===== src/rtl/uart_rx_frame_pkg.sv =====
// Shared definitions for the parametrised UART receive path: FSM states,
// parity mode constants and the majority-vote helper.
package uart_rx_frame_pkg;

    localparam int PARITY_NONE = 0;
    localparam int PARITY_ODD  = 1;
    localparam int PARITY_EVEN = 2;

    typedef enum logic [2:0] {
        ST_IDLE,
        ST_START,
        ST_DATA,
        ST_PARITY,
        ST_STOP,
        ST_BRK
    } rx_state_t;

    function automatic logic majority3(input logic a, input logic b, input logic c);
        return (a & b) | (a & c) | (b & c);
    endfunction

endpackage


===== src/rtl/uart_rx_frame_bit_sampler.sv =====
// Line synchroniser, start-edge detector, per-bit timer and 3-sample majority
// vote around the bit centre.
module uart_rx_frame_bit_sampler
    import uart_rx_frame_pkg::*;
#(
    parameter int WAIT_CYCLES = 234
) (
    input  logic clk,
    input  logic btn,
    input  logic uart_rx,
    input  logic idle,
    input  logic running,
    output logic line_sync,
    output logic start_edge,
    output logic bit_valid,
    output logic bit_val,
    output logic bit_end
);

    localparam int CNT_W = $clog2(WAIT_CYCLES);
    localparam int HALF  = WAIT_CYCLES / 2;
    localparam logic [CNT_W-1:0] CNT_LAST = CNT_W'(WAIT_CYCLES - 1);
    localparam logic [CNT_W-1:0] SAMP_A   = CNT_W'(HALF - 1);
    localparam logic [CNT_W-1:0] SAMP_B   = CNT_W'(HALF);
    localparam logic [CNT_W-1:0] SAMP_C   = CNT_W'(HALF + 1);

    logic             sync1;
    logic             sync2;
    logic             line_prev;
    logic [1:0]       settle;
    logic [CNT_W-1:0] count;
    logic             samp_a;
    logic             samp_b;

    // line_prev only tracks real pin data once the synchroniser has flushed its
    // reset value, so a line that is already low at reset release never looks
    // like a falling edge.
    always_ff @(posedge clk or negedge btn) begin
        if (!btn) begin
            sync1     <= 1'b1;
            sync2     <= 1'b1;
            settle    <= 2'd0;
            line_prev <= 1'b0;
        end else begin
            sync1     <= uart_rx;
            sync2     <= sync1;
            if (settle != 2'd2)
                settle <= settle + 2'd1;
            line_prev <= (settle == 2'd2) & sync2;
        end
    end

    // The start-edge cycle is count 0, so the counter loads 1 on the following edge.
    always_ff @(posedge clk or negedge btn) begin
        if (!btn) begin
            count  <= '0;
            samp_a <= 1'b0;
            samp_b <= 1'b0;
        end else begin
            if (idle)
                count <= start_edge ? CNT_W'(1) : '0;
            else if (running)
                count <= (count == CNT_LAST) ? '0 : count + CNT_W'(1);
            else
                count <= '0;
            if (count == SAMP_A)
                samp_a <= sync2;
            if (count == SAMP_B)
                samp_b <= sync2;
        end
    end

    assign line_sync  = sync2;
    assign start_edge = line_prev & ~sync2;
    assign bit_valid  = running && (count == SAMP_C);
    assign bit_val    = majority3(samp_a, samp_b, sync2);
    assign bit_end    = running && (count == CNT_LAST);

endmodule


===== src/rtl/uart_rx_frame.sv =====
// Parametrised UART receiver: frame FSM, shift register, parity/stop/break
// checks and a one-entry valid/ready holding register with overrun flag.
module uart_rx_frame
    import uart_rx_frame_pkg::*;
#(
    parameter int WAIT_CYCLES = 234,
    parameter int DATA_BITS   = 8,
    parameter int PARITY_MODE = 0,
    parameter int STOP_BITS   = 1
) (
    input  logic                 clk,
    input  logic                 btn,
    input  logic                 uart_rx,
    output logic [DATA_BITS-1:0] rx_data,
    output logic                 rx_valid,
    input  logic                 rx_ready,
    output logic                 rx_perr,
    output logic                 rx_ferr,
    output logic                 overrun,
    output logic                 break_det,
    output logic                 busy
);

    localparam logic [3:0] LAST_IDX  = 4'(DATA_BITS - 1);
    localparam logic       STOP_LAST = (STOP_BITS == 2) ? 1'b1 : 1'b0;

    rx_state_t            state;
    logic [DATA_BITS-1:0] shreg;
    logic [3:0]           bit_idx;
    logic                 stop_idx;
    logic                 par_bit;
    logic                 ferr_acc;

    logic line_sync;
    logic start_edge;
    logic bit_valid;
    logic bit_val;
    logic bit_end;
    logic frame_done;
    logic frame_ferr;
    logic frame_perr;
    logic is_break;
    logic accept;

    uart_rx_frame_bit_sampler #(
        .WAIT_CYCLES(WAIT_CYCLES)
    ) u_sampler (
        .clk       (clk),
        .btn       (btn),
        .uart_rx   (uart_rx),
        .idle      (state == ST_IDLE),
        .running   ((state != ST_IDLE) && (state != ST_BRK)),
        .line_sync (line_sync),
        .start_edge(start_edge),
        .bit_valid (bit_valid),
        .bit_val   (bit_val),
        .bit_end   (bit_end)
    );

    assign frame_done = (state == ST_STOP) && bit_valid && (stop_idx == STOP_LAST);
    assign frame_ferr = ferr_acc | ~bit_val;
    assign is_break   = (shreg == '0) && !par_bit && frame_ferr;
    assign accept     = rx_valid & rx_ready;
    assign busy       = (state != ST_IDLE);

    always_comb begin
        frame_perr = 1'b0;
        case (PARITY_MODE)
            PARITY_ODD:  frame_perr = ~(^shreg ^ par_bit);
            PARITY_EVEN: frame_perr = ^shreg ^ par_bit;
            default:     frame_perr = 1'b0;
        endcase
    end

    // Frame sequencer; the last stop bit returns to IDLE at its decision point
    // so a back-to-back start edge half a bit later is still caught.
    always_ff @(posedge clk or negedge btn) begin
        if (!btn) begin
            state     <= ST_IDLE;
            shreg     <= '0;
            bit_idx   <= 4'd0;
            stop_idx  <= 1'b0;
            par_bit   <= 1'b0;
            ferr_acc  <= 1'b0;
            break_det <= 1'b0;
        end else begin
            break_det <= 1'b0;
            case (state)
                ST_IDLE: begin
                    if (start_edge) begin
                        state    <= ST_START;
                        bit_idx  <= 4'd0;
                        stop_idx <= 1'b0;
                        par_bit  <= 1'b0;
                        ferr_acc <= 1'b0;
                    end
                end
                ST_START: begin
                    if (bit_valid && bit_val)
                        state <= ST_IDLE;
                    else if (bit_end)
                        state <= ST_DATA;
                end
                ST_DATA: begin
                    if (bit_valid)
                        shreg <= {bit_val, shreg[DATA_BITS-1:1]};
                    if (bit_end) begin
                        if (bit_idx == LAST_IDX)
                            state <= (PARITY_MODE != PARITY_NONE) ? ST_PARITY : ST_STOP;
                        else
                            bit_idx <= bit_idx + 4'd1;
                    end
                end
                ST_PARITY: begin
                    if (bit_valid)
                        par_bit <= bit_val;
                    if (bit_end)
                        state <= ST_STOP;
                end
                ST_STOP: begin
                    if (bit_valid) begin
                        ferr_acc <= ferr_acc | ~bit_val;
                        if (stop_idx == STOP_LAST) begin
                            if (is_break) begin
                                state     <= ST_BRK;
                                break_det <= 1'b1;
                            end else begin
                                state <= ST_IDLE;
                            end
                        end
                    end else if (bit_end) begin
                        stop_idx <= stop_idx + 1'b1;
                    end
                end
                ST_BRK: begin
                    if (line_sync)
                        state <= ST_IDLE;
                end
                default: state <= ST_IDLE;
            endcase
        end
    end

    // A completed frame replaces the held word only if the slot is free or is
    // being consumed in the same cycle; otherwise it is dropped and flagged.
    always_ff @(posedge clk or negedge btn) begin
        if (!btn) begin
            rx_data  <= '0;
            rx_valid <= 1'b0;
            rx_perr  <= 1'b0;
            rx_ferr  <= 1'b0;
            overrun  <= 1'b0;
        end else begin
            if (frame_done && (!rx_valid || accept)) begin
                rx_data  <= shreg;
                rx_perr  <= frame_perr;
                rx_ferr  <= frame_ferr;
                rx_valid <= 1'b1;
            end else if (accept) begin
                rx_valid <= 1'b0;
            end
            if (accept)
                overrun <= 1'b0;
            else if (frame_done && rx_valid)
                overrun <= 1'b1;
        end
    end

endmodule

===== config.mk =====
export PLATFORM = asap7
export DESIGN_NAME = uart_rx_frame
export DESIGN_NICKNAME = d
export VERILOG_FILES = /design/src/rtl/uart_rx_frame_pkg.sv /design/src/rtl/uart_rx_frame_bit_sampler.sv /design/src/rtl/uart_rx_frame.sv
export SDC_FILE = /design/constraint.sdc
export NUM_CORES = 1
export LEC_CHECK = 0
export BUFFER_PORTS_ARGS = -buffer_cell BUFx2_ASAP7_75t_R
export CORE_ASPECT_RATIO = 1.1
export CORE_MARGIN = 3
export CORE_UTILIZATION = 60
export CORNER = TC
export CTS_CLUSTER_SIZE = 10
export DETAILED_ROUTE_END_ITERATION = 7
export PLACE_DENSITY = 0.81
export SYNTH_ARGS = -nofsm -noshare
export SYNTH_HDL_FRONTEND = slang
export SYNTH_SLANG_ARGS = --single-unit

===== constraint.sdc =====
# times in ps, capacitances in fF
create_clock -name clk -period 330 [get_ports clk]
set_input_delay 82.5 -clock clk [delete_from_list [all_inputs] [get_ports clk]]
set_output_delay 82.5 -clock clk [all_outputs]
set_load 0.5 [all_outputs]

===== asap7_excerpts/config.mk =====
# Excerpt of asap7/config.mk
# A value set with ?= is a default, which the design's own settings replace.
export DONT_USE_CELLS          = *x1p*_ASAP7* *xp*_ASAP7*
export DONT_USE_CELLS          += SDF* ICG*
export IO_PLACER_H             ?= M4
export IO_PLACER_V             ?= M5
export PLACE_DENSITY ?= 0.60
export MIN_ROUTING_LAYER       ?= M2
export MIN_CLK_ROUTING_LAYER   ?= M4
export MAX_ROUTING_LAYER       ?= M7

===== asap7_excerpts/tech.lef =====
# Excerpt of asap7/lef/asap7_tech_1x_201209.lef
LAYER M2
  TYPE ROUTING ;
  DIRECTION HORIZONTAL ;
  WIDTH 0.018 ;
  PITCH 0.045 0.036 ;
END M2
LAYER M3
  TYPE ROUTING ;
  DIRECTION VERTICAL ;
  PITCH 0.036 ;
  WIDTH 0.018 ;
END M3
LAYER M4
  TYPE ROUTING ;
  DIRECTION HORIZONTAL ;
  PITCH 0.048 ;
  WIDTH 0.024 ;
END M4
LAYER M5
  TYPE ROUTING ;
  DIRECTION VERTICAL ;
  PITCH 0.048 ;
  WIDTH 0.024 ;
END M5
LAYER M6
  TYPE ROUTING ;
  DIRECTION HORIZONTAL ;
  PITCH 0.064 ;
  WIDTH 0.032 ;
END M6
LAYER M7
  TYPE ROUTING ;
  DIRECTION VERTICAL ;
  PITCH 0.064 ;
  WIDTH 0.032 ;
  TYPE ROUTING ;
  DIRECTION VERTICAL ;
END M7
# Excerpt of asap7/lef/asap7sc7p5t_28_R_1x_220121a.lef
SITE asap7sc7p5t
  CLASS CORE ;
  SIZE 0.054 BY 0.270 ;
END asap7sc7p5t

===== asap7_excerpts/setRC.tcl =====
# Excerpt of asap7/setRC.tcl
# Resistance in kohm and capacitance in fF, per um of wire. Final timing uses extracted values instead.
set_layer_rc -layer M2 -resistance 4.62311E-02 -capacitance 1.84542E-01
set_layer_rc -layer M3 -resistance 3.63251E-02 -capacitance 1.53955E-01
set_layer_rc -layer M4 -resistance 2.03083E-02 -capacitance 1.89434E-01
set_layer_rc -layer M5 -resistance 1.93005E-02 -capacitance 1.71593E-01
set_layer_rc -layer M6 -resistance 1.18619E-02 -capacitance 1.76146E-01
set_layer_rc -layer M7 -resistance 1.25311E-02 -capacitance 1.47030E-01
set_wire_rc -signal -resistance 3.23151E-02 -capacitance 1.73323E-01
set_wire_rc -clock -resistance 5.13971E-02 -capacitance 1.44549E-01

===== asap7_excerpts/cells.lib =====
/* Excerpt of the cell library that the flow read, with its values unchanged. It holds, for a
   selection of cell families, the type with the most total area after synthesis of the first run.
   Some cells of the worst setup path after synthesis of the first run are included. Delay tables
   are given for some arcs of that path. Units and nominal conditions, the same in each file, are
   given once. Other cells, attributes and tables are omitted. */
/* asap7/lib/NLDM/asap7sc7p5t_INVBUF_RVT_TT_nldm_220122.lib.gz */
library (asap7sc7p5t_INVBUF_RVT_TT_nldm_211120) {
  delay_model : table_lookup;
  capacitive_load_unit (1,ff);
  leakage_power_unit : "1pW";
  time_unit : "1ps";
  voltage_unit : "1V";
  nom_temperature : 25;
  nom_voltage : 0.7;
  operating_conditions (PVT_0P7V_25C) {
    process : 1;
    temperature : 25;
    voltage : 0.7;
  }
  lu_table_template (delay_template_7x7_x1) {
    variable_1 : input_net_transition;
    variable_2 : total_output_net_capacitance;
  }
  cell (BUFx12f_ASAP7_75t_R) {
    area : 0.26244;
    pin (Y) {
      direction : output;
      function : "A";
      timing () {
        related_pin : "A";
        timing_sense : positive_unate;
        timing_type : combinational;
        cell_rise (delay_template_7x7_x1) {
          index_1 ("5, 10, 20, 40, 80, 160, 320");
          index_2 ("5.76, 11.52, 23.04, 46.08, 92.16, 184.32, 368.64");
          values ( \
            "15.1862, 17.7752, 22.2719, 30.6077, 46.8387, 79.0733, 143.455", \
            "16.961, 19.547, 24.0485, 32.4115, 48.6556, 80.9249, 145.258", \
            "20.194, 22.7676, 27.2723, 35.6106, 51.8465, 84.1, 148.491", \
            "25.062, 27.7024, 32.2982, 40.6709, 56.8764, 89.1262, 153.534", \
            "31.7529, 34.5034, 39.1339, 47.5545, 63.868, 96.2138, 160.479", \
            "40.5799, 43.5814, 48.4611, 56.9025, 73.1442, 105.411, 169.9", \
            "51.7309, 55.1891, 60.4784, 69.1332, 85.4139, 117.54, 181.874" \
          );
        }
      }
    }
    pin (A) {
      direction : input;
      capacitance : 2.34288;
    }
  }
}
/* asap7/lib/NLDM/asap7sc7p5t_OA_RVT_TT_nldm_211120.lib.gz */
library (asap7sc7p5t_OA_RVT_TT_nldm_211120) {
  lu_table_template (delay_template_7x7_x1) {
    variable_1 : input_net_transition;
    variable_2 : total_output_net_capacitance;
  }
  cell (OA21x2_ASAP7_75t_R) {
    area : 0.10206;
    leakage_power () {
      value : 177.822;
    }
    pin (Y) {
      direction : output;
      function : "(A1 * B) + (A2 * B)";
      timing () {
        related_pin : "A2";
        timing_sense : positive_unate;
        timing_type : combinational;
        cell_rise (delay_template_7x7_x1) {
          index_1 ("5, 10, 20, 40, 80, 160, 320");
          index_2 ("1.44, 2.88, 5.76, 11.52, 23.04, 46.08, 92.16");
          values ( \
            "20.4887, 24.1613, 30.5242, 42.2934, 65.2524, 110.895, 202.052", \
            "21.9589, 25.6327, 31.9927, 43.7654, 66.7226, 112.372, 203.535", \
            "25.0815, 28.7889, 35.1427, 46.9353, 69.8954, 115.543, 206.698", \
            "30.4579, 34.2161, 40.6171, 52.3912, 75.3931, 120.895, 212.078", \
            "37.5219, 41.3087, 47.7612, 59.6693, 82.7728, 128.479, 219.645", \
            "46.9983, 50.9958, 57.5729, 69.4294, 92.5003, 138.457, 229.699", \
            "59.203, 63.6629, 70.8794, 82.654, 105.725, 151.373, 243.092" \
          );
        }
      }
    }
    pin (A1) {
      direction : input;
      capacitance : 0.554684;
    }
    pin (A2) {
      direction : input;
      capacitance : 0.584891;
    }
    pin (B) {
      direction : input;
      capacitance : 0.572654;
    }
  }
}
/* asap7/lib/NLDM/asap7sc7p5t_SEQ_RVT_TT_nldm_220123.lib */
library (asap7sc7p5t_SEQ_RVT_TT_nldm_220123) {
  cell (DFFASRHQNx1_ASAP7_75t_R) {
    area : 0.37908;
    leakage_power () {
      value : 288.555;
    }
    pin (QN) {
      direction : output;
      function : "IQN";
    }
    pin (CLK) {
      direction : input;
      capacitance : 0.462899;
    }
    pin (D) {
      direction : input;
      capacitance : 0.561679;
    }
    pin (RESETN) {
      direction : input;
      capacitance : 0.73979;
    }
    pin (SETN) {
      direction : input;
      capacitance : 1.07945;
    }
    ff (IQN,IQNN) {
      clear : "!SETN";
      clocked_on : "CLK";
      next_state : "!D";
      preset : "!RESETN";
    }
  }
}
/* asap7/lib/NLDM/asap7sc7p5t_SIMPLE_RVT_TT_nldm_211120.lib.gz */
library (asap7sc7p5t_SIMPLE_RVT_TT_nldm_211120) {
  lu_table_template (delay_template_7x7_x1) {
    variable_1 : input_net_transition;
    variable_2 : total_output_net_capacitance;
  }
  cell (AND3x1_ASAP7_75t_R) {
    area : 0.08748;
    leakage_power () {
      value : 100.76;
    }
    pin (Y) {
      direction : output;
      function : "(A * B * C)";
    }
    pin (A) {
      direction : input;
      capacitance : 0.589755;
    }
    pin (B) {
      direction : input;
      capacitance : 0.553015;
    }
    pin (C) {
      direction : input;
      capacitance : 0.55229;
    }
  }
  cell (NAND2x1_ASAP7_75t_R) {
    area : 0.08748;
    leakage_power () {
      value : 91.2355;
    }
    pin (Y) {
      direction : output;
      function : "(!A) + (!B)";
    }
    pin (A) {
      direction : input;
      capacitance : 0.990183;
    }
    pin (B) {
      direction : input;
      capacitance : 0.990331;
    }
  }
  cell (NOR3x1_ASAP7_75t_R) {
    area : 0.16038;
    pin (Y) {
      direction : output;
      function : "(!A * !B * !C)";
      timing () {
        related_pin : "C";
        timing_sense : negative_unate;
        timing_type : combinational;
        cell_rise (delay_template_7x7_x1) {
          index_1 ("5, 10, 20, 40, 80, 160, 320");
          index_2 ("0.72, 1.44, 2.88, 5.76, 11.52, 23.04, 46.08");
          values ( \
            "12.0321, 14.9202, 20.6412, 31.9826, 54.6445, 99.9219, 190.471", \
            "13.4877, 16.3987, 22.1315, 33.496, 56.1816, 101.453, 191.986", \
            "15.7965, 18.8082, 24.5645, 35.9626, 58.6517, 103.944, 194.475", \
            "18.843, 22.2497, 28.55, 40.202, 62.868, 108.166, 198.748", \
            "22.5935, 26.7052, 34.0624, 47.1156, 70.664, 116.181, 206.668", \
            "26.2197, 31.7425, 41.047, 56.7004, 83.5172, 131.497, 222.119", \
            "27.927, 35.6728, 48.6768, 69.0319, 101.833, 156.705, 252.685" \
          );
        }
      }
    }
    pin (A) {
      direction : input;
      capacitance : 1.31584;
    }
    pin (B) {
      direction : input;
      capacitance : 1.27821;
    }
    pin (C) {
      direction : input;
      capacitance : 1.2352;
    }
  }
}

* Word-level counts from Yosys, hierarchy flattened
Index checks and enable logic that the tools add are counted.
** Cells by class
- Add/subtract/negate cells :: 4
- Equal/unequal tests :: 25
- Mux-type cells :: 35
- $lt $le $gt $ge :: 0
- Shifts and indexed selects :: 0
- Div/mod/pow operators :: 0
- Multiply operators :: 0
- Bitwise logic cells :: 12
- Reductions and logical operators :: 27
** Operators by type and width (number)
- $mux W3 :: 10
- $eq A8 B7 Y1 const B :: 3
- $mux W8 :: 3
- $ne A2 B2 Y1 const B :: 11
- $pmux W3 S6 :: 1
- $mux W1 :: 14
- $mux W4 :: 3
- $logic_and A1 B1 Y1 :: 10
- $reduce_bool A2 Y1 :: 5
- $add A8 B1 Y8 const B :: 1
- $eq A8 B8 Y1 const B :: 1
- $logic_not A8 Y1 :: 1
- $pmux W4 S2 :: 1
- $reduce_and A4 Y1 :: 2
- $reduce_and A8 Y1 :: 1
- $and A1 B1 Y1 :: 6
- $eq A3 B2 Y1 const B :: 2
- $eq A3 B3 Y1 const B :: 2
- $ne A3 B3 Y1 const B :: 2
- $pmux W1 S2 :: 3
- $reduce_and A3 Y1 :: 2
- $add A4 B1 Y4 const B :: 1
- $eq A4 B3 Y1 const B :: 1
- $eq A3 B1 Y1 const B :: 1
- 11 further kinds :: 16
** Word-level totals
- Register bits after elaboration :: 45
- Output and inout bits :: 14
- Bits in latches :: 0
- Memories :: 0
- ROM bits :: 0
- Memory bits (writable) :: 0
- Input bits :: 4

* Longest topological paths before layout
Gate-level depths: netlist of the first run.
- Word-level depth :: 10
- Gate-level depth with buffers :: 9

* Modules after synthesis
A second synthesis of the first run with hierarchy kept.
** Unflattened totals
- Cells, all modules :: 236
- Area, all modules :: 34.438 um2
** By module, submodules not included
- uart_rx_frame :: cells an instance 167, sequential area each 11.372 um2, instances 1, area each 23.940 um2
- uart_rx_frame_bit_sampler :: cells an instance 69, sequential area each 5.686 um2, instances 1, area each 10.498 um2

* Worst setup path before layout of the first run
No wires, ideal clock.
- Kind :: register to register
- From :: register u_sampler.count[2]
- To :: register rx_data[7]
- Setup slack :: 31.4 ps
- Clock period less this slack :: 298.6 ps
- Cell stages (with the launch flop) :: 8
- Setup time :: 18.8 ps
- Data arrival time :: 279.9 ps
- Buffers on the path :: 2
- Required time :: 311.2 ps
- Cell sequence :: DFFASRHQNx1 OR4x1 OR5x1 NOR3x1 OA21x2 BUFx6f BUFx12f OA21x2
** On the way
- Longest elaborated chain between the ends :: 5
** RTL lines
- start, declared :: RTL line uart_rx_frame_bit_sampler.sv:31 : logic [CNT_W-1:0] count;
- start signal, assigned :: RTL line uart_rx_frame_bit_sampler.sv:61 : count <= start_edge ? CNT_W'(1) : '0;
- start signal, assigned :: RTL line uart_rx_frame_bit_sampler.sv:63 : count <= (count == CNT_LAST) ? '0 : count + CNT_W'(1);
- $eq A8 B7 Y1 :: RTL line uart_rx_frame_bit_sampler.sv:75 : assign bit_valid = running && (count == SAMP_C);
- $logic_and A1 B1 Y1 :: RTL line uart_rx_frame_bit_sampler.sv:75
- $logic_and A1 B1 Y1 (2 in a row) :: RTL line uart_rx_frame.sv:60 : assign frame_done = (state == ST_STOP) && bit_valid && (stop_idx == STOP_LAST);
- $logic_and A1 B1 Y1 :: RTL line uart_rx_frame.sv:154 : if (frame_done && (!rx_valid || accept)) begin
- end signal, assigned :: RTL line uart_rx_frame.sv:155 : rx_data <= shreg;
- end, declared :: RTL line uart_rx_frame.sv:14 : output logic [DATA_BITS-1:0] rx_data,
No other way between the ends.
A chain may end at the register's enable or synchronous reset.

* Final worst setup path of the first run
- From :: register state[0]
- To :: output port busy
** On the way
- Longest elaborated chain between the ends :: 1
** RTL lines
- start, declared :: RTL line uart_rx_frame.sv:27 : rx_state_t state;
- start signal, assigned :: RTL line uart_rx_frame.sv:109 : state <= (PARITY_MODE != PARITY_NONE) ? ST_PARITY : ST_STOP;
- $reduce_bool A3 Y1 :: RTL line uart_rx_frame.sv:64 : assign busy = (state != ST_IDLE);
- end, declared :: RTL line uart_rx_frame.sv:21 : output logic busy
No other way between the ends.

* Cells and area after synthesis of the first run, for the excerpt's cell types
** Instances and area
- DFFASRHQNx1 :: number 45, area of all instances 17.059 um2
- OA21x2 :: number 21, area of all instances 2.143 um2
- NAND2x1 :: number 22, area of all instances 1.925 um2
- AND3x1 :: number 20, area of all instances 1.750 um2
- NOR3x1 :: number 2, area of all instances 0.321 um2
- BUFx12f :: number 1, area of all instances 0.262 um2
- types not in the excerpt (26) :: number 134, area of all instances 11.751 um2
- all cells :: number 245, area of all instances 35.211 um2

* Worst setup path after synthesis of the first run, arc by arc
No wires, ideal clock.
** Launch
- Kind :: register to register
- Launch clock arrival :: 0.0 ps
** Arc by arc
- DFFASRHQNx1 :: pins CLK->QN, edge in and out rise->fall, input slew 0.0 ps, fanout 6, load 4.34 fF, arc delay 72.3 ps
- OR4x1 :: pins C->Y, edge in and out fall->fall, input slew 47.4 ps, fanout 2, load 1.07 fF, arc delay 46.0 ps
- OR5x1 :: pins E->Y, edge in and out fall->fall, input slew 16.9 ps, fanout 2, load 1.82 fF, arc delay 54.3 ps
- NOR3x1 :: pins C->Y, edge in and out fall->rise, input slew 24.2 ps, fanout 2, load 1.82 fF, arc delay 21.1 ps
- OA21x2 :: pins B->Y, edge in and out rise->rise, input slew 24.9 ps, fanout 1, load 1.20 fF, arc delay 25.6 ps
- BUFx6f :: pins A->Y, edge in and out rise->rise, input slew 11.9 ps, fanout 7, load 8.28 fF, arc delay 21.3 ps
- BUFx12f :: pins A->Y, edge in and out rise->rise, input slew 16.4 ps, fanout 10, load 6.65 fF, arc delay 19.4 ps
- OA21x2 :: pins A2->Y, edge in and out rise->rise, input slew 10.2 ps, fanout 1, load 0.56 fF, arc delay 19.8 ps
** At the end point
- Data arrival time :: 279.9 ps
- Required time :: 311.2 ps
- Setup slack :: 31.4 ps

==> metrics.md, run 1 <==
| Metric | Value |
|---|---|
| Hold path depth | `1` |
| Maxcap violations | `0` |
| Initial drt markers | `70` |
| CP arrival | `230 ps` |
| Hpwl dp | `458.3 µm` |
| #FFs+latches synth | `45` |
| Worst Hold Class | `in -> reg` |
| First-pass GRT wire length | `976 µm` |
| Cell area after layout | `39.86 µm²` |
| Ys Warns | `1` |
| Fillers | `300` |
| Placed Area | `39.16 µm²` |
| Most frequent cell after synthesis | `DFFASRHQNx1` |
| Run status | `finished, final reports clean` |
| Boundary Pins | `18` |
| Final worst-path setup slack | `between 15 and 20 ps` |
| Ranking of synthesized cells by area | `DFFASRHQNx1 (48%), OA21x2 (6.1%), NAND2x1 (5.5%), AND3x1 (5.0%), INVx1 (4.0%)` |
| Register Area | `17.06 µm²` |
| Post-synth top area share | `48.45%` |
| Row cnt | `28` |
| RR Startpoint | `u_sampler.count[3]` |
| CTS H-tree depth | `2` |
| Antenna Nets Post-Route | `0` |
| Clk buf depth | `2` |
| Seq/Total Area, Yosys | `48.45%` |
| Reg2reg end | `rx_data[2]` |
| Antenna diodes | `0` |
| Hold buffers post-CTS | `0` |
| Rel. slew slack | `53.75%` |
| Global placement routability congestion | `0.5293` |
| Port Buffers | `16` |
| Crit end category | `output port` |
| Total wire length | `~580 µm` |
| Reg clk slew, reported paths | `45 ps` |
| Root buffer cell | `BUFx2` |
| Routed len/inst | `1.578 µm` |
| Worst Setup SP | `state[0]` |
| Worst Skew | `6.486 ps` |
| Setup TNS Final | `0 ps` |
| Initial Utilization | `64.37%` |
| Tcrit/Tclk final | `94.60%` |
| Kind of critical path | `reg -> out` |
| Pre-antenna DRT Iters | `4` |
| TritonCTS Buffers | `5` |
| Share of cells above drive strength 1 | `around a quarter` |
| FF-to-FF path depth | `5` |
| Pwr Density | `between 9000 and 10000 nW/µm²` |
| Largest net degree at the start of global routing | `33` |
| Layout area overhead | `13.21%` |
| Final setup viols | `0` |
| Fmax | `3.203 GHz` |
| P_int | `228.8 µW` |
| Multi-input gate area in the final layout | `15.10 µm²` |
| Skew-Pair Late Insertion Delay | `57 ps` |
| RSZ-0062 raised after global routing | `no` |
| CTS tree | `built` |
| Top cell type by total area after synthesis | `DFFASRHQNx1` |
| R2R Setup Slk | `28 ps` |
| # DRC | `0` |
| Pre-CTS WS | `36.23 ps` |
| Nets | `312` |
| Post-CTS Resized | `0` |
| Vias after detailed routing | `2260` |
| Post-CTS setup buffer count | `0` |
| Clock power share | `a little over a fifth` |
| Switching share of power | `41.45%` |
| Part of the power in combinational logic | `43.6%` |
| CP required | `between 200 and 250 ps` |
| Pleak | `0.02924 µW` |
| Die Ht | `14.03 µm` |
| Hold Vio Cnt, Final | `0` |
| Syn_area_per_cell | `0.1437 µm²` |
| VDD IR max | `3.324 mV` |
| Pins over their slew limit | `0` |
| Netlist cell types | `32` |
| Via-per-instance ratio | `6.192` |
| Sequential share of power | `35.5%` |
| Min cycle time layout | `312.2 ps` |
| Ys flop type | `DFFASRHQNx1` |
| Critical Path Fanout Max | `8` |
| Gate Count Post-Synth | `245` |
| Total die area | `186.7 µm²` |
| Clock tree sinks | `45` |
| Ys async rst share | `100.0%` |
| Core ar. | `around 55 µm²` |
| Post-Syn Area | `35.21 µm²` |
| Actual slew at the worst max-slew pin | `~150 ps` |
| Vias in the first global route | `2088` |
| Critical path destination | `busy` |
| Total track usage | `between 3 and 4%` |
| CP Launch Type | `flip-flop` |
| Die X | `13.30 µm` |
| Synth cell count leaders | `DFFASRHQNx1 (45), INVx1 (32), NAND2x1 (22)` |
| Sw Pwr | `162.0 µW` |
| Gr ovfl total | `0` |
## layout by cell type (no fill, tap or decap)
master,n
NOR2x1,11
OA211x2,1
AO21x2,1
AO32x1,4
AND2x2,14
OA21x2,21
TIELOx1,1
AO21x1,10
AND4x1,2
NAND2x1,22
AOI21x1,10
AND5x1,1
INVx1,32
AOI22x1,1
INVx4,1
OR3x1,7
OR2x2,6
AND3x1,20
OR4x1,5
NOR3x1,2
TIEHIx1,45
DFFASRHQNx1,45
OAI21x1,7
XNOR2x2,2
INVx3,1
OR5x2,1
OR4x2,1
XOR2x2,2
BUFx3,9
OR5x1,2
BUFx8,1
BUFx2,21
## kinds of logic after synthesis
family / Yosys count / share of synthesized area (%)
simple gates: 94 / 24.51
compound gates: 55 / 16.56
flops: 45 / 48.45
buf+inv: 45 / 8.406
xor+xnor: 4 / 1.822
other cells: 2 / 0.2484
## metal layers
| metal | wire length, µm | track usage, % | vias to the layer above | part of all wire (%) |
|---|---|---|---|---|
| M6 | 0 | 0 | 0 | 0 |
| M3 | 321 | 8.757 | 86 | 56 |
| M1 | - | - | 889 | - |
| M7 | 0 | 0 | - | 0 |
| M5 | 15 | 0.9054 | 0 | 2.6 |
| M4 | 36 | 1.179 | 20 | 6.3 |
| M2 | 203 | 7.799 | 1265 | 35 |
## through the flow
stage,power [µW],hold slack (ps),std cells,utilization [%]
floorplan,297.5,46.63,289,-
global placement,310.0,47.03,357,71.59
detailed placement,311.2,47.44,357,71.59
CTS,389.2,19.52,365,72.87
global route,403.4,16.95,365,72.87
finish,390.9,20.09,365,72.87
## worst min path at each step
| stage | start | end |
|---|---|---|
| after floorplan | u_sampler.sync1 | u_sampler.line_sync |
| after global placement | u_sampler.sync1 | u_sampler.line_sync |
| after detailed placement | u_sampler.sync1 | u_sampler.line_sync |
| after CTS | uart_rx | u_sampler.sync1 |
| after global routing | uart_rx | u_sampler.sync1 |
| final | uart_rx | u_sampler.sync1 |
## registers in the layout, summed over array words and instances (netlist names)
| register | cells |
|---|---|
| state | 3 |
| u_sampler.samp_b | 1 |
| overrun | 1 |
| u_sampler.count | 8 |
| u_sampler.samp_a | 1 |
| stop_idx | 1 |
| u_sampler.sync1 | 1 |
| ferr_acc | 1 |
| rx_valid | 1 |
| rx_ferr | 1 |
| rx_data | 8 |
| break_det | 1 |
| shreg | 8 |
| u_sampler.line_sync | 1 |
| bit_idx | 4 |
| u_sampler.line_prev | 1 |
| u_sampler.settle | 2 |
| par_bit | 1 |
## layout make-up
type	count	area share, %
Clock buffer	6	1.353
Clock inverter	2	0.4023
Inverter	32	3.511
Multi-Input combinational cell	153	37.89
Sequential cell	45	42.79
Tap cell	56	4.097
Tie cell	46	5.048
Timing Repair Buffer	25	4.901
## power by group through the flow
stage                     clock [µW]  combinational [µW]  sequential (µW)
after CTS                       81.6                 169              138
after global routing            85.9                 178              140
after floorplan                    0                 161              136
final                           81.6                 171              139
after detailed placement           0                 169              142
after global placement             0                 168              142
## critical path, stage by stage, from the launching register on
cell and delay [ps]:
DFFASRHQNx1 94, AND3x1 41, INVx1 15, BUFx2 21
(Power assumes the default switching activity.)
==> run 2: changes to the inputs <==
Settings changed: BUFFER_PORTS_ARGS -buffer_cell BUFx2_ASAP7_75t_R to -buffer_cell BUFx4_ASAP7_75t_R.
==> metrics.md, run 2 (synthesis results as in run 1) <==
| Metric | Value |
|---|---|
| Clock tree sinks | `45` |
| WL M4 | `about 42 µm` |
| Total track usage | `4.020%` |
| Share of cells above drive strength 1 | `26.54%` |
| RR Startpoint | `u_sampler.count[3]` |
| Pre-antenna DRT Iters | `3` |
| Hold Vio Cnt, Final | `0` |
| Post-CTS Resized | `0` |
| Gr ovfl total | `0` |
| CP arrival | `238 ps` |
| Tcrit/Tclk final | `97.01%` |
| Root buffer cell | `BUFx2` |
| Critical path destination | `busy` |
| Worst path depth | `3` |
| Min cycle time layout | `320.1 ps` |
| Sw Pwr | `162.5 µW` |
| Most frequent cells in the layout | `DFFASRHQNx1 (45), TIEHIx1 (45), INVx1 (32)` |
| Crit end category | `output port` |
| Maxcap violations | `0` |
| Total die area | `between 150 and 200 µm²` |
| Hpwl dp | `~460 µm` |
| Setup TNS Final | `0 ps` |
| Worst Hold Class | `in -> reg` |
| Worst path slowest cell | `DFFASRHQNx1` |
| Sequential share of power | `35.6%` |
| M2 WL | `205 µm` |
| Crit-path cells | `AND3x1 > INVx1 > BUFx4` |
| Actual slew at the worst max-slew pin | `116.1 ps` |
| VDD IR max | `3.074 mV` |
| Reg clk slew, reported paths | `41 ps` |
| Port Buffers | `16` |
| Largest net degree at the start of global routing | `46` |
| Largest regs | `rx_data (8), shreg (8), u_sampler.count (8)` |
| Pleak | `0.03066 µW` |
| Pwr Density | `9740 nW/µm²` |
| Fmax | `approximately 3.1 GHz` |
| Initial drt markers | `63` |
| Antenna diodes | `0` |
| Run status | `finished, final reports clean` |
| Clk buf depth | `2` |
| CTS tree | `built` |
| Routed len/inst | `1.655 µm` |
| Antenna Nets Post-Route | `0` |
| CP bufs+invs | `2` |
| P_int | `230.3 µW` |
| Core ar. | `54.70 µm²` |
| Initial Utilization | `64.37%` |
| Boundary Pins | `18` |
| Global placement routability congestion | `between 0.5 and 0.6` |
| Die X | `13.30 µm` |
| Pins over their slew limit | `0` |
| Part of the power in combinational logic | `between 40 and 50%` |
| Post-CTS setup buffer count | `0` |
| CP delay by family, top | `flip-flops` |
| FF-to-FF path depth | `5` |
| Wire length on M3 | `between 300 and 400 µm` |
| First-pass GRT wire length | `1016 µm` |
| TritonCTS Buffers | `5` |
| CP Launch Type | `flip-flop` |
| CP required | `248 ps` |
| Kind of critical path | `reg -> out` |
| Reg2reg end | `rx_data[3]` |
| Via-per-instance ratio | `6.334` |
| Final instance count without filler cells | `365` |
| # DRC | `0` |
| RSZ-0062 raised after global routing | `no` |
| Die Ht | `roughly 14 µm` |
| Vias after detailed routing | `around 2300` |
| Worst Skew | `5.974 ps` |
| Worst stage delay on the critical path | `between 90 and 100 ps` |
| R2R Setup Slk | `27 ps` |
| Placed cell count | `357` |
| Skew-Pair Late Insertion Delay | `56 ps` |
| Worst Setup SP | `state[0]` |
| Rel. slew slack | `63.71%` |
| Hold buffers post-CTS | `0` |
| Clock power share | `20.7%` |
| Total wire length | `roughly 600 µm` |
| Layout area overhead | `14.53%` |
| Critical Path Fanout Max | `8` |
| CTS H-tree depth | `2` |
| Nets | `312` |
| Row cnt | `28` |
| Final setup viols | `0` |
| Switching share of power | `41.36%` |
| Vias in the first global route | `roughly 2300` |
-- run 2: area by class of cell --
cell class / count / area (µm²)
timing repair buffer: 25 / 2.420
multi-input combinational: 153 / 15.10
tap: 56 / 1.633
inverter: 32 / 1.400
fill: 295 / 14.38
sequential: 45 / 17.06
tie: 46 / 2.012
clock inverter: 2 / 0.1604
clock buffer: 6 / 0.5395
-- run 2: power groups by stage --
stage	sequential, µW	combinational, µW	clock (µW)
after global routing	140	180	86.6
final	140	172	81.3
after CTS	139	171	81.8
after global placement	142	169	0
after detailed placement	143	170	0
after floorplan	136	161	0
-- run 2: worst min path at each step --
stage	cells after the start	slack, ps	endpoint	from
global route	1	23	u_sampler.sync1	uart_rx
finish	1	28	u_sampler.sync1	uart_rx
floorplan	1	47	u_sampler.line_sync	u_sampler.sync1
detailed placement	1	49	u_sampler.line_sync	u_sampler.sync1
global placement	1	48	u_sampler.line_sync	u_sampler.sync1
CTS	1	27	u_sampler.sync1	uart_rx
-- run 2: stage by stage --
stage | area [µm²] | setup slack (ps) | total power [µW] | hold WS (ps) | utilization (%)
final | 40.33 | 9.879 | 392.8 | 28.13 | 73.72
after floorplan | 37.14 | 31.36 | 297.5 | 46.63 | -
after global placement | 39.63 | 41.38 | 311.0 | 47.76 | 72.44
after global routing | 40.33 | 0.6514 | 407.3 | 23.06 | 73.72
after CTS | 40.33 | 11.07 | 391.7 | 27.03 | 73.72
after detailed placement | 39.63 | 36.16 | 312.8 | 49.12 | 72.44
-- run 2: per-layer routing --
layer / global-route usage, % / up-vias / part of all wire, %
M7: 0 / - / 0
M6: 0 / 0 / 0
M5: 1.035 / 0 / 2.2
M4: 1.010 / 17 / 7.0
M3: 9.095 / 107 / 57
M2: 8.101 / 1299 / 34
M1: - / 889 / -
==> run 3: changes to the inputs <==
Settings changed: ABC_AREA set to 1, CORE_UTILIZATION 60 to 61, PLACE_DENSITY 0.81 to 0.82.
==> metrics.md, run 3 <==
| Metric | Value |
|---|---|
| Top cell type by total area after synthesis | `DFFASRHQNx1` |
| Global placement routability congestion | `roughly 0.54` |
| CP required | `248 ps` |
| Tcrit/Tclk final | `94.95%` |
| Pleak | `0.03226 µW` |
| Skew-Pair Late Insertion Delay | `56 ps` |
| Clock tree sinks | `45` |
| Antenna Nets Post-Route | `0` |
| Maxcap violations | `0` |
| Port Buffers | `16` |
| Largest net degree at the start of global routing | `46` |
| Min cycle time layout | `313.3 ps` |
| Antenna diodes | `0` |
| Synth cell count leaders | `DFFASRHQNx1 (45), INVx1 (44), NOR2x1 (35)` |
| Core ar. | `58.35 µm²` |
| Ys flop type | `DFFASRHQNx1` |
| Worst Hold Class | `in -> reg` |
| CTS H-tree depth | `2` |
| Rel. slew slack | `61.38%` |
| Worst Skew | `roughly 5.8 ps` |
| Most frequent cell after synthesis | `DFFASRHQNx1` |
| Total track usage | `3.825%` |
| Worst path slowest cell | `DFFASRHQNx1` |
| Most frequent cells in the layout | `DFFASRHQNx1 (45), TIEHIx1 (45), INVx1 (44)` |
| Kind of critical path | `reg -> out` |
| Die X | `between 10 and 15 µm` |
| First-pass GRT wire length | `979 µm` |
| CTS tree | `built` |
| Hpwl dp | `459 µm` |
| CP arrival | `231 ps` |
| Ys Warns | `1` |
| TritonCTS Buffers | `5` |
| Pins over their slew limit | `0` |
| Ranking of synthesized cells by area | `DFFASRHQNx1 (45%), NOR2x1 (8.1%), NAND2x1 (5.8%), INVx1 (5.1%), AO21x1 (4.6%)` |
| Ys async rst share | `100.0%` |
| # DRC | `0` |
| Total die area | `a little under 200 µm²` |
| Vias after detailed routing | `2296` |
| Crit end category | `output port` |
| Initial drt markers | `just under 60` |
| Run status | `finished, final reports clean` |
| Clk buf depth | `2` |
| Nets | `340` |
| #FFs+latches synth | `45` |
| Root buffer cell | `BUFx2` |
| Gr ovfl total | `0` |
| Layout area overhead | `14.70%` |
| Gate Count Post-Synth | `273` |
| Actual slew at the worst max-slew pin | `123.6 ps` |
| Die Ht | `14.24 µm` |
| Seq/Total Area, Yosys | `45.26%` |
| Hold Vio Cnt, Final | `0` |
| Fillers | `298` |
| Post-synth top area share | `45.26%` |
| Share of cells above drive strength 1 | `24.63%` |
| Crit-path cells | `NAND3x2 > BUFx4` |
| Setup TNS Final | `0 ps` |
| Fmax | `3.192 GHz` |
| CP Launch Type | `flip-flop` |
| Syn_area_per_cell | `0.1381 µm²` |
| Routed len/inst | `around 1.5 µm` |
| Post-Syn Area | `approximately 38 µm²` |
| Critical Path Fanout Max | `5` |
| Reg clk slew, reported paths | `39 ps` |
| Worst stage delay on the critical path | `around 94 ps` |
| RSZ-0062 raised after global routing | `no` |
| Boundary Pins | `18` |
| Post-CTS Resized | `0` |
| Pre-antenna DRT Iters | `3` |
| Pwr Total | `a little under 500 µW` |
| VDD IR max | `~3.6 mV` |
| Vias in the first global route | `2169` |
| Pwr Density | `11410 nW/µm²` |
| Final setup viols | `0` |
| Total wire length | `a little under 600 µm` |
| Row cnt | `29` |
| Via-per-instance ratio | `5.813` |
| Netlist cell types | `35` |
| Largest regs | `rx_data (8), shreg (8), u_sampler.count (8)` |
| Initial Utilization | `64.59%` |
run 3: where the power goes:
group / leakage (µW) / switching [µW] / internal [µW]
registers: 0.00734 / 30.9 / 142
logic: 0.0238 / 139 / 82.4
clock network: 0.00113 / 50.5 / 48.3
total: 0.0323 / 221 / 273
run 3: logic make-up (layout without fill, tap and decap cells):
| logic type | count (synthesis) | after routing | synth area share [%] |
|---|---|---|---|
| compound gates | 57 | 57 | 15.44 |
| xor+xnor | 1 | 1 | 0.4255 |
| buf+inv | 59 | 79 | 8.704 |
| flops | 45 | 45 | 45.26 |
| other cells | 2 | 46 | 0.2321 |
| simple gates | 109 | 109 | 29.94 |
run 3: layout make-up:
class | instances | area [µm²] | share of cell area, %
clock buffer | 8 | 0.9185 | 2.125
tie | 46 | 2.012 | 4.654
multi-input combinational | 167 | 17.26 | 39.93
tap | 58 | 1.691 | 3.912
timing repair buffer | 17 | 1.720 | 3.980
inverter | 54 | 2.566 | 5.936
sequential | 45 | 17.06 | 39.46
run 3: repair_timing:
item	CTS	global route
hold buffers	0	0
endpoints found under the setup margin	0	1
setup buffers	0	1
run 3: final timing paths:
kind	startpoint	slack [ps]	endpoint	cells after the start
worst min register to register	u_sampler.sync1	47	u_sampler.line_sync	1
max in group asynchronous	btn	221	u_sampler.line_sync	1
min in group asynchronous	btn	34	rx_data[3]	1
worst max-delay path	state[0]	17	busy	2
worst min-delay path	uart_rx	28	u_sampler.sync1	1
worst max register to register	state[2]	34	bit_idx[0]	9
run 3: through the flow:
step / area [µm²] / hold slack [ps] / cells / util (%) / setup slack (ps)
2_1_floorplan: 39.61 / 46.63 / 317 / - / 54.80
3_3_place_gp: 42.22 / 47.48 / 386 / 72.36 / 34.58
3_5_place_dp: 42.22 / 49.14 / 386 / 72.36 / 34.42
4_1_cts: 43.14 / 26.34 / 394 / 73.94 / 6.493
5_1_grt: 43.23 / 22.61 / 395 / 74.09 / 7.271
6_report: 43.23 / 28.04 / 395 / 74.09 / 16.68
run 3: worst max-delay path: cells and delay by family (launching register included):
family / cells / cell delay [ps]
flops: 1 / 94
simple gates: 1 / 45
buf+inv: 1 / 35
run 3: layer usage:
layer  wire, µm  up-vias  part of all wire, %  global-route usage, %
M3          305       92                   52                  7.923
M5            8        0                  1.4                 0.8294
M2          233     1265                   40                  8.564
M6            0        0                    0                      0
M1            -      926                    -                      -
M7            0        -                    0                      0
M4           36       13                  6.2                  1.116
